**config.mk**
```make
export PLATFORM = ihp-sg13g2
export DESIGN_NAME = load_store_unit_flat
export DESIGN_NICKNAME = d
export VERILOG_FILES = /design/src/rtl/load_store_unit_if.sv /design/src/rtl/load_store_unit.sv /design/src/flat_wrapper.sv
export SDC_FILE = /design/constraint.sdc
export NUM_CORES = 1
export LEC_CHECK = 0
export ABC_CLOCK_PERIOD_IN_PS = 2700
export BUFFER_PORTS_ARGS = -buffer_cell sg13g2_buf_1
export CAP_MARGIN = 15
export CORE_MARGIN = 18
export CORE_UTILIZATION = 40
export CTS_BUF_LIST = sg13g2_buf_8
export DETAILED_ROUTE_END_ITERATION = 10
export PLACE_DENSITY = 0.75
export SLEW_MARGIN = 15
export SYNTH_ARGS = -nofsm -noshare
export SYNTH_HDL_FRONTEND = slang
export SYNTH_SLANG_ARGS = --single-unit
```
**constraint.sdc**
```tcl
create_clock -name clk -period 2.7 [get_ports clk]
set_clock_uncertainty 0.1 [all_clocks]
set_input_delay 0.405 -clock clk [delete_from_list [all_inputs] [get_ports clk]]
set_output_delay 0.405 -clock clk [all_outputs]
set_load 0.03 [all_outputs]
```
**src/rtl/load_store_unit_if.sv**
```systemverilog
// Memory-side bus between the load/store unit (master) and data memory (slave).
interface load_store_unit_if #(
  parameter int width = 32
) ();
  logic             bus_req;
  logic             bus_we;
  logic [width-1:0] bus_addr;
  logic [width-1:0] bus_wdata;
  logic [3:0]       bus_be;
  logic             bus_ack;
  logic [width-1:0] bus_rdata;

  modport master (
    output bus_req, bus_we, bus_addr, bus_wdata, bus_be,
    input  bus_ack, bus_rdata
  );

  modport slave (
    input  bus_req, bus_we, bus_addr, bus_wdata, bus_be,
    output bus_ack, bus_rdata
  );
endinterface

```
**src/rtl/load_store_unit.sv**
```systemverilog
// RV32I load/store unit: one access at a time through IDLE -> BUS -> RESP.
// Define LSU_MISALIGN_TRAP_EN to fault misaligned halfword/word accesses instead of force-aligning them.
module load_store_unit #(
  parameter int width = 32
) (
  input  logic              clk,
  input  logic              rst,
  input  logic              req_valid,
  input  logic              req_we,
  input  logic [2:0]        req_funct3,
  input  logic [width-1:0]  req_addr,
  input  logic [width-1:0]  req_wdata,
  output logic              stall,
  output logic [width-1:0]  load_data,
  output logic              load_valid,
  output logic              fault,
  load_store_unit_if.master bus
);

`ifdef LSU_MISALIGN_TRAP_EN
  localparam logic misalign_trap = 1'b1;
`else
  localparam logic misalign_trap = 1'b0;
`endif

  typedef enum logic [1:0] {
    IDLE = 2'b00,
    BUS  = 2'b01,
    RESP = 2'b10
  } state_t;

  state_t           state_r;
  logic             we_r;
  logic [2:0]       funct3_r;
  logic [1:0]       off_r;

  logic [1:0]       off_s;
  logic [3:0]       be_s;
  logic [width-1:0] store_data_s;
  logic             legal_s;
  logic [width-1:0] shifted_s;
  logic [width-1:0] load_ext_s;

  function automatic logic funct3_legal(input logic we, input logic [2:0] f3);
    logic ok;
    case (f3)
      3'b000, 3'b001, 3'b010: ok = 1'b1;
      3'b100, 3'b101:         ok = ~we;
      default:                ok = 1'b0;
    endcase
    return ok;
  endfunction

  function automatic logic misaligned(input logic [2:0] f3, input logic [1:0] off);
    logic mis;
    case (f3[1:0])
      2'b01:   mis = off[0];
      2'b10:   mis = (off != 2'b00);
      default: mis = 1'b0;
    endcase
    return mis;
  endfunction

  // Request decode: lane offset (force-aligned by size), byte enables, replicated store data.
  always_comb begin
    off_s        = 2'b00;
    be_s         = 4'b0000;
    store_data_s = {width{1'b0}};
    legal_s      = funct3_legal(req_we, req_funct3) &
                   ~(misalign_trap & misaligned(req_funct3, req_addr[1:0]));
    case (req_funct3[1:0])
      2'b00: begin
        off_s        = req_addr[1:0];
        be_s         = 4'b0001 << off_s;
        store_data_s = {(width/8){req_wdata[7:0]}};
      end
      2'b01: begin
        off_s        = {req_addr[1], 1'b0};
        be_s         = 4'b0011 << off_s;
        store_data_s = {(width/16){req_wdata[15:0]}};
      end
      2'b10: begin
        off_s        = 2'b00;
        be_s         = 4'b1111;
        store_data_s = req_wdata;
      end
      default: begin
        off_s        = 2'b00;
        be_s         = 4'b0000;
        store_data_s = {width{1'b0}};
      end
    endcase
  end

  // Load lane select and sign/zero extension of the acknowledged read word.
  always_comb begin
    shifted_s  = bus.bus_rdata >> {off_r, 3'b000};
    load_ext_s = shifted_s;
    case (funct3_r)
      3'b000:  load_ext_s = {{(width-8){shifted_s[7]}}, shifted_s[7:0]};
      3'b001:  load_ext_s = {{(width-16){shifted_s[15]}}, shifted_s[15:0]};
      3'b010:  load_ext_s = shifted_s;
      3'b100:  load_ext_s = {{(width-8){1'b0}}, shifted_s[7:0]};
      3'b101:  load_ext_s = {{(width-16){1'b0}}, shifted_s[15:0]};
      default: load_ext_s = shifted_s;
    endcase
  end

  // Stall and fault react in the issuing cycle so the core freezes before the next edge.
  always_comb begin
    stall = 1'b0;
    fault = 1'b0;
    case (state_r)
      IDLE: begin
        if (req_valid) begin
          stall = legal_s;
          fault = ~legal_s;
        end else begin
          stall = 1'b0;
          fault = 1'b0;
        end
      end
      BUS: begin
        stall = 1'b1;
        fault = 1'b0;
      end
      RESP: begin
        stall = 1'b0;
        fault = 1'b0;
      end
      default: begin
        stall = 1'b0;
        fault = 1'b0;
      end
    endcase
  end

  // Access FSM with registered bus and load-result outputs.
  always_ff @(posedge clk) begin
    if (rst) begin
      state_r       <= IDLE;
      we_r          <= 1'b0;
      funct3_r      <= 3'b000;
      off_r         <= 2'b00;
      bus.bus_req   <= 1'b0;
      bus.bus_we    <= 1'b0;
      bus.bus_addr  <= {width{1'b0}};
      bus.bus_wdata <= {width{1'b0}};
      bus.bus_be    <= 4'b0000;
      load_data     <= {width{1'b0}};
      load_valid    <= 1'b0;
    end else begin
      case (state_r)
        IDLE: begin
          load_valid <= 1'b0;
          if (req_valid && legal_s) begin
            state_r       <= BUS;
            we_r          <= req_we;
            funct3_r      <= req_funct3;
            off_r         <= off_s;
            bus.bus_req   <= 1'b1;
            bus.bus_we    <= req_we;
            bus.bus_addr  <= {req_addr[width-1:2], 2'b00};
            bus.bus_wdata <= store_data_s;
            bus.bus_be    <= be_s;
          end else begin
            state_r     <= IDLE;
            bus.bus_req <= 1'b0;
          end
        end
        BUS: begin
          if (bus.bus_ack) begin
            state_r     <= RESP;
            bus.bus_req <= 1'b0;
            if (!we_r) begin
              load_data  <= load_ext_s;
              load_valid <= 1'b1;
            end else begin
              load_valid <= 1'b0;
            end
          end else begin
            state_r <= BUS;
          end
        end
        RESP: begin
          // Any req_valid seen here belongs to the retiring instruction.
          state_r    <= IDLE;
          load_valid <= 1'b0;
        end
        default: begin
          state_r     <= IDLE;
          bus.bus_req <= 1'b0;
          load_valid  <= 1'b0;
        end
      endcase
    end
  end

endmodule

```
**src/flat_wrapper.sv**
```systemverilog
// flat-port wrapper written by rule: the top's interface ports become plain ports
module load_store_unit_flat 
#(
  parameter int width = 32
)
  (clk, rst, req_valid, req_we, req_funct3, req_addr, req_wdata, stall, load_data, load_valid, fault, bus_bus_req, bus_bus_we, bus_bus_addr, bus_bus_wdata, bus_bus_be, bus_bus_ack, bus_bus_rdata);
  load_store_unit_if #(.width(width)) bus_i ();
  input  logic clk;
  input  logic rst;
  input  logic req_valid;
  input  logic req_we;
  input  logic [2:0] req_funct3;
  input  logic [width-1:0] req_addr;
  input  logic [width-1:0] req_wdata;
  output logic stall;
  output logic [width-1:0] load_data;
  output logic load_valid;
  output logic fault;
  output wire logic [$bits(bus_i.bus_req)-1:0] bus_bus_req;
  output wire logic [$bits(bus_i.bus_we)-1:0] bus_bus_we;
  output wire logic [$bits(bus_i.bus_addr)-1:0] bus_bus_addr;
  output wire logic [$bits(bus_i.bus_wdata)-1:0] bus_bus_wdata;
  output wire logic [$bits(bus_i.bus_be)-1:0] bus_bus_be;
  input wire logic [$bits(bus_i.bus_ack)-1:0] bus_bus_ack;
  input wire logic [$bits(bus_i.bus_rdata)-1:0] bus_bus_rdata;
  assign bus_bus_req = bus_i.bus_req;
  assign bus_bus_we = bus_i.bus_we;
  assign bus_bus_addr = bus_i.bus_addr;
  assign bus_bus_wdata = bus_i.bus_wdata;
  assign bus_bus_be = bus_i.bus_be;
  assign bus_i.bus_ack = bus_bus_ack;
  assign bus_i.bus_rdata = bus_bus_rdata;
  load_store_unit #(.width(width)) u_core (.clk(clk), .rst(rst), .req_valid(req_valid), .req_we(req_we), .req_funct3(req_funct3), .req_addr(req_addr), .req_wdata(req_wdata), .stall(stall), .load_data(load_data), .load_valid(load_valid), .fault(fault), .bus(bus_i));
endmodule
```
==> results of run 1 <==
-- how the worst max path moves through the flow --
stage | start | slack, ns | end
floorplan | req_we | 1.17 | stall
global placement | req_funct3[0] | 0.88 | u_core.bus.bus_addr[15]
detailed placement | req_funct3[1] | 0.83 | u_core.bus.bus_addr[7]
CTS | req_funct3[1] | 0.96 | stall
global route | req_funct3[1] | 0.87 | stall
finish | req_funct3[1] | 0.97 | stall
-- layout make-up --
type                       count  share of cell area (%)
tie                          110                    6.16
inverter                      30                    1.29
clock buffer                  17                    3.10
sequential                   108                    40.9
clock inverter                 4                   0.168
timing repair buffer         273                    15.4
multi-input combinational    402                    33.0
-- per-stage QoR --
stage / hold slack, ns / area (um^2)
after floorplan: 0.182 / 11500
after global placement: 0.183 / 12500
after detailed placement: 0.186 / 12500
after CTS: 0.197 / 13000
after global routing: 0.211 / 13000
final: 0.191 / 13000
-- where the power goes --
| part | switching, W | total, W | internal (W) |
|---|---|---|---|
| Combinational | 0.000288 | 0.000433 | 0.000144 |
| Sequential | 0.0000289 | 0.00230 | 0.00227 |
| Clock | 0.000392 | 0.000856 | 0.000464 |
| Total | 0.000709 | 0.00359 | 0.00288 |
-- logic make-up after synthesis --
| kind of cell | after synthesis | share of synthesized area, % |
|---|---|---|
| other cells | 2 | 0.135 |
| flops | 108 | 49.3 |
| mux | 35 | 5.92 |
| buf+inv | 86 | 10.6 |
| xor+xnor | 1 | 0.135 |
| compound gates | 123 | 13.1 |
| simple gates | 243 | 20.7 |
-- routing by layer --
metal   GRT usage, %  routed length, um
Metal2          21.6              13800
Metal3          12.5              10500
Metal5             0                  0
Metal4        0.0781                368
-- registers in the layout (all words and copies together), names as in the netlist --
name / flops
u_core.bus.bus_be: 4
u_core.state_r: 2
u_core.load_valid: 1
u_core.bus.bus_addr: 30
u_core.load_data: 32
u_core.funct3_r: 3
u_core.bus.bus_wdata: 32
u_core.we_r: 1
u_core.off_r: 2
u_core.bus.bus_req: 1
-- synthesized netlist by cell type (all sizes together), types with 6 or more instances --
cell type,number
nand2,125
dfrbpq,108
inv,30
nand2b,11
mux2,35
nand3,22
nor2,32
nor2b,6
a22oi,7
o21ai,6
a221oi,48
nor3,27
buf,56
a21oi,62
or2,14
-- worst min-delay path, cell delays in order (launching register included) --
cell and delay (ns):
dfrbpq_1 0.18, nand2_1 0.03, a21oi_1 0.05
==> metrics.txt, run 1 <==
final layout net count=between 1000 and 1500; width of the chip=approximately 200 um; clock buffers created by TritonCTS=17; proportion of synthesized chip area in sequential cells=between 40% and 50%; number of sinks driven by the clock tree=between 100 and 150; R2R depth=7; via-per-instance ratio=around 5.4; largest area contributor in the netlist=dfrbpq_1; cell types occupying the most area after synthesis=dfrbpq_1 (49%), a221oi_1 (6.5%), mux2_1 (5.9%); global route overflow=0; total track usage=approximately 8.3%; height of the chip=between 150 and 200 um; CTS resizes=0; Hold Path End=u_core.bus.bus_be[3]; starting utilization of the core area=40.4%; PwrDens=277 mW/mm^2; Data arrival, critical path=~1.2 ns; Layout Utilization=between 40% and 50%; gpl congestion=0.541; violation count after the first detailed-routing iteration=roughly 270; wire length of the first global-routing pass=37.6 mm; Die Area=~0.040 mm^2; remaining design rule violation count=0; most used flip-flop cell after synthesis=dfrbpq_1; HP Start=u_core.bus.bus_be[3]; ANT nets after route=0; clock latency on the worst-skew pair=0.24 ns; most common library cell in the layout ignoring fill and taps=buf_1; peak fanout along the critical path=5; Syn Area/Cell=about 18 um^2; unrepaired setup endpoints after global routing=false; endpoint class of the critical path=output port; final-layout setup total negative slack=0 ns; cell count after synthesis=between 500 and 600; Tot Pwr=roughly 0.0036 W; worst hold path depth=2; critical setup path kind=in -> out; worst-margin pin slew=0.351 ns; clock period minus worst slack=~1.7 ns; number of maximum-capacitance violations=0; total inserted antenna cells=0; maximum number of pins on one net before global-route repair=17; post-CTS setup buffer count=0; count of different cell masters after synthesis=33; hold-fix buffer count after cts=0; clock root buffer master=buf_8; worst min path class=reg -> reg; number of max-fanout violations in the final report=1; multi-input logic area=around 0.0043 mm^2; cell-by-cell trace of the critical path=buf_1, o21ai_1, nand4_1, nand2_1, buf_1; Synth Warn #=1; Finish-stage setup viols=0; max-slew violation total from the final report=0; share of the synthesized area in the top cell type=around half; fraction of final layout cells sized beyond drive strength 1=about a tenth; cell depth of the worst setup path=5; Area growth syn-to-layout=20.8%; Initial DRT Pass Iterations=4; average wire length per cell after detail routing=26.1 um; TritonCTS clock tree=built; result of the run=complete, but fails checks; maximum vdd ir drop=3720 uV; delay of the slowest cell on the worst path=0.28 ns; number of antenna violations at the first check in global routing=0; I/O pin count=between 200 and 250; Slowest-stage cell, CP=nand4_1; post-synthesis cell area=0.0107 mm^2; worst max-slew margin expressed relative to the limit=a little under nine tenths; reg-to-reg setup timing slack=~1.2 ns; buffering stage count on the worst path with inverters included=2; reg-to-reg startpoint=u_core.state_r[1]; cell repeated most along the worst path=buf_1; number of global-route vias before repair=approximately 5400; type of origin of the critical path=input port; Cells after DPL=around 900; Well Taps=0; portion of the clock cycle consumed by the worst path in the final layout=between 60% and 70%; violated checks=fanout limit; critical path data required time=approximately 2.2 ns; Hold Vio Cnt, Final=0; CTS H-Tree Depth=4; Peak Freq=between 500 and 600 MHz; Fill cells=between 1500 and 2000; aggregate routed wire length=approximately 25 mm; CTS clock-pin slew for the worst setup and hold paths=around 0.04 ns; Non-Filler Instances=944; most frequent cells in the layout=buf_1 (267), dfrbpq_1 (108), tiehi (108); IO buf count=between 200 and 250; Clock Tree Buf Depth=2; sequential standard cell area=between 0.005 and 0.006 mm^2; core area=0.0265 mm^2; FF-to-FF End=u_core.bus.bus_addr[7]; Placement Rows=43; final worst-path setup slack=around 0.97 ns; Top Family by Delay on Critical Path=simple AND/OR/NAND/NOR gates; Placement Setup Slack=0.831 ns; Detailed Place HPWL=~21 mm; vias post-DR=~5100; total leakage power=~890 nW; FF+latch count, synth=roughly 110
No activity file was read; power rests on OpenSTA's default activity.
==> run 2: changes to the inputs <==
Settings changed: ABC_CLOCK_PERIOD_IN_PS 2700 to 1550, PLACE_DENSITY 0.75 to 0.78.
Clock period 2.7 ns to 1.55 ns, I/O delays scaled along.
==> run 2 against run 1 <==
  * Clock power rose by 73%
  * The run still ends with fanout limit unresolved
  * Total power rose by 74%
  * Via count rose by 0.72%
  * Count of clock-buffer cells in the layout did not move
  * Die area did not move
  * Critical path depth did not move
  * Wire length rose by 0.80%
  * Critical path type is now reg -> out
  * Register-to-register slack got worse by 0.98 ns
  * Final area rose by 1.6%
  * Cell count rose by 1.7%
  * Highest routed layer unchanged
  * Combinational power rose by 79%
  * Non-clock buffer count rose by 16
==> metrics.txt, run 2 (same netlist as run 1, synthesis figures left out) <==
CTS H-Tree Depth=4; Initial DRT Pass Iterations=4; final-layout setup total negative slack=0 ns; sequential standard cell area=between 0.005 and 0.006 mm^2; CTS clock-pin slew for the worst setup and hold paths=approximately 0.03 ns; number of sinks driven by the clock tree=~110; number of max-fanout violations in the final report=1; Top Family by Delay on Critical Path=simple AND/OR/NAND/NOR gates; delay of the slowest cell on the worst path=0.21 ns; Area growth syn-to-layout=22.7%; clock root buffer master=buf_8; height of the chip=200 um; number of global-route vias before repair=5351; post-CTS setup buffer count=0; post-route cell area=approximately 0.013 mm^2; vias post-DR=between 5000 and 6000; clock latency on the worst-skew pair=0.24 ns; violated checks=fanout limit; wire length of the first global-routing pass=between 30 and 40 mm; maximum number of pins on one net before global-route repair=17; area of placed instances=about 0.013 mm^2; violation count after the first detailed-routing iteration=roughly 380; hold-fix buffer count after cts=0; portion of the clock cycle consumed by the worst path in the final layout=91.2%; final worst-path setup slack=approximately 0.14 ns; clock period minus worst slack=around 1.4 ns; Slowest-stage cell, CP=dfrbpq_1; launching element of the worst setup path=u_core.state_r[1]; type of origin of the critical path=flip-flop; Metal2 wire length=approximately 13 mm; total track usage=approximately 8.3%; Routed Metal3 length=approximately 11 mm; Placement Rows=between 40 and 50; total leakage power=~900 nW; max-slew violation total from the final report=0; most common library cell in the layout ignoring fill and taps=buf_1; average wire length per cell after detail routing=roughly 26 um; I/O pin count=around 210; Clock Tree Buf Depth=2; Setup crit end=stall; Fill cells=roughly 1600; detailed-routed wire length on Metal4=about 740 um; core area=~0.027 mm^2; cell repeated most along the worst path=buf_1; IO buf count=between 200 and 250; remaining design rule violation count=0; global route overflow=0; reg-to-reg startpoint=u_core.off_r[1]; Placement Setup Slack=about 0.036 ns; aggregate routed wire length=~25 mm; Die Area=0.0399 mm^2; reg-to-reg setup timing slack=approximately 0.19 ns; critical path data required time=1.22 ns; Tot Pwr=between 0.006 and 0.007 W; final layout net count=around 1100; cell-by-cell trace of the critical path=nor2_1, nand4_1, buf_1, nand2_1, buf_1; width of the chip=~200 um; ANT nets after route=0; number of maximum-capacitance violations=0; result of the run=complete, but fails checks; multi-input logic area=approximately 0.0043 mm^2; fraction of final layout cells sized beyond drive strength 1=about a tenth; worst-margin pin slew=slightly below 0.3 ns; starting utilization of the core area=40.4%; maximum vdd ir drop=~8400 uV; FF-to-FF End=u_core.load_data[12]; Peak Freq=between 700 and 800 MHz; worst min path class=in -> reg; CTS resizes=0; cell depth of the worst setup path=5; number of antenna violations at the first check in global routing=0; worst max-slew margin expressed relative to the limit=88.2%; Data arrival, critical path=around 1.1 ns; Finish-stage setup viols=0; buffering stage count on the worst path with inverters included=2; Hold Vio Cnt, Final=0; critical setup path kind=reg -> out; R2R depth=5; via-per-instance ratio=~5.4; largest registers=u_core.bus.bus_wdata x32, u_core.load_data x32, u_core.bus.bus_addr x30; unrepaired setup endpoints after global routing=false; most frequent cells in the layout=buf_1 (271), dfrbpq_1 (108), tiehi (108); hold slack final=about 0.058 ns; TritonCTS clock tree=built; Detailed Place HPWL=roughly 21 mm; peak fanout along the critical path=5; PwrDens=476 mW/mm^2; gpl congestion=0.540; clock buffers created by TritonCTS=17; Well Taps=0; total inserted antenna cells=0; endpoint class of the critical path=output port
-- run 2: cell count changes in the layout (fill, tap and decap cells not counted), sizes merged --
cell  delta
buf     +16
-- run 2: worst min-delay path, cell delays in order --
cell     delay, ns
buf_1         0.06
nand2_2       0.03
a21oi_1       0.04
-- run 2: per-stage QoR --
stage,utilization [%],std cells
floorplan,-,706
global placement,48.0,939
detailed placement,48.0,939
CTS,49.6,960
global route,49.6,960
finish,49.6,960
-- run 2: worst min path at each step --
stage                               to               startpoint  cells after the start
6_report       u_core.bus.bus_addr[30]             req_addr[30]                      3
5_1_grt        u_core.bus.bus_addr[30]             req_addr[30]                      3
4_1_cts        u_core.bus.bus_addr[30]             req_addr[30]                      3
3_5_place_dp   u_core.bus.bus_addr[11]  u_core.bus.bus_addr[11]                      2
3_3_place_gp    u_core.bus.bus_addr[2]   u_core.bus.bus_addr[2]                      2
2_1_floorplan        u_core.state_r[0]        u_core.state_r[1]                      1
-- run 2: routing by layer --
metal   global-route usage (%)  part of all wire (%)
Metal5                       0                     0
Metal4                       0                   3.0
Metal3                    12.6                    43
Metal2                    21.5                    54
-- run 2: power breakdown --
group / switching [W] / total, W / internal, W
registers: 0.0000500 / 0.00400 / 0.00395
logic: 0.000506 / 0.000776 / 0.000270
clock network: 0.000671 / 0.00148 / 0.000808
-- run 2: final cells by class --
| type | instances | area share, % |
|---|---|---|
| inverter | 30 | 1.27 |
| sequential | 108 | 40.2 |
| clock buffer | 17 | 3.05 |
| tie | 110 | 6.07 |
| multi-input combinational | 402 | 32.5 |
| timing repair buffer | 289 | 16.7 |
| clock inverter | 4 | 0.166 |
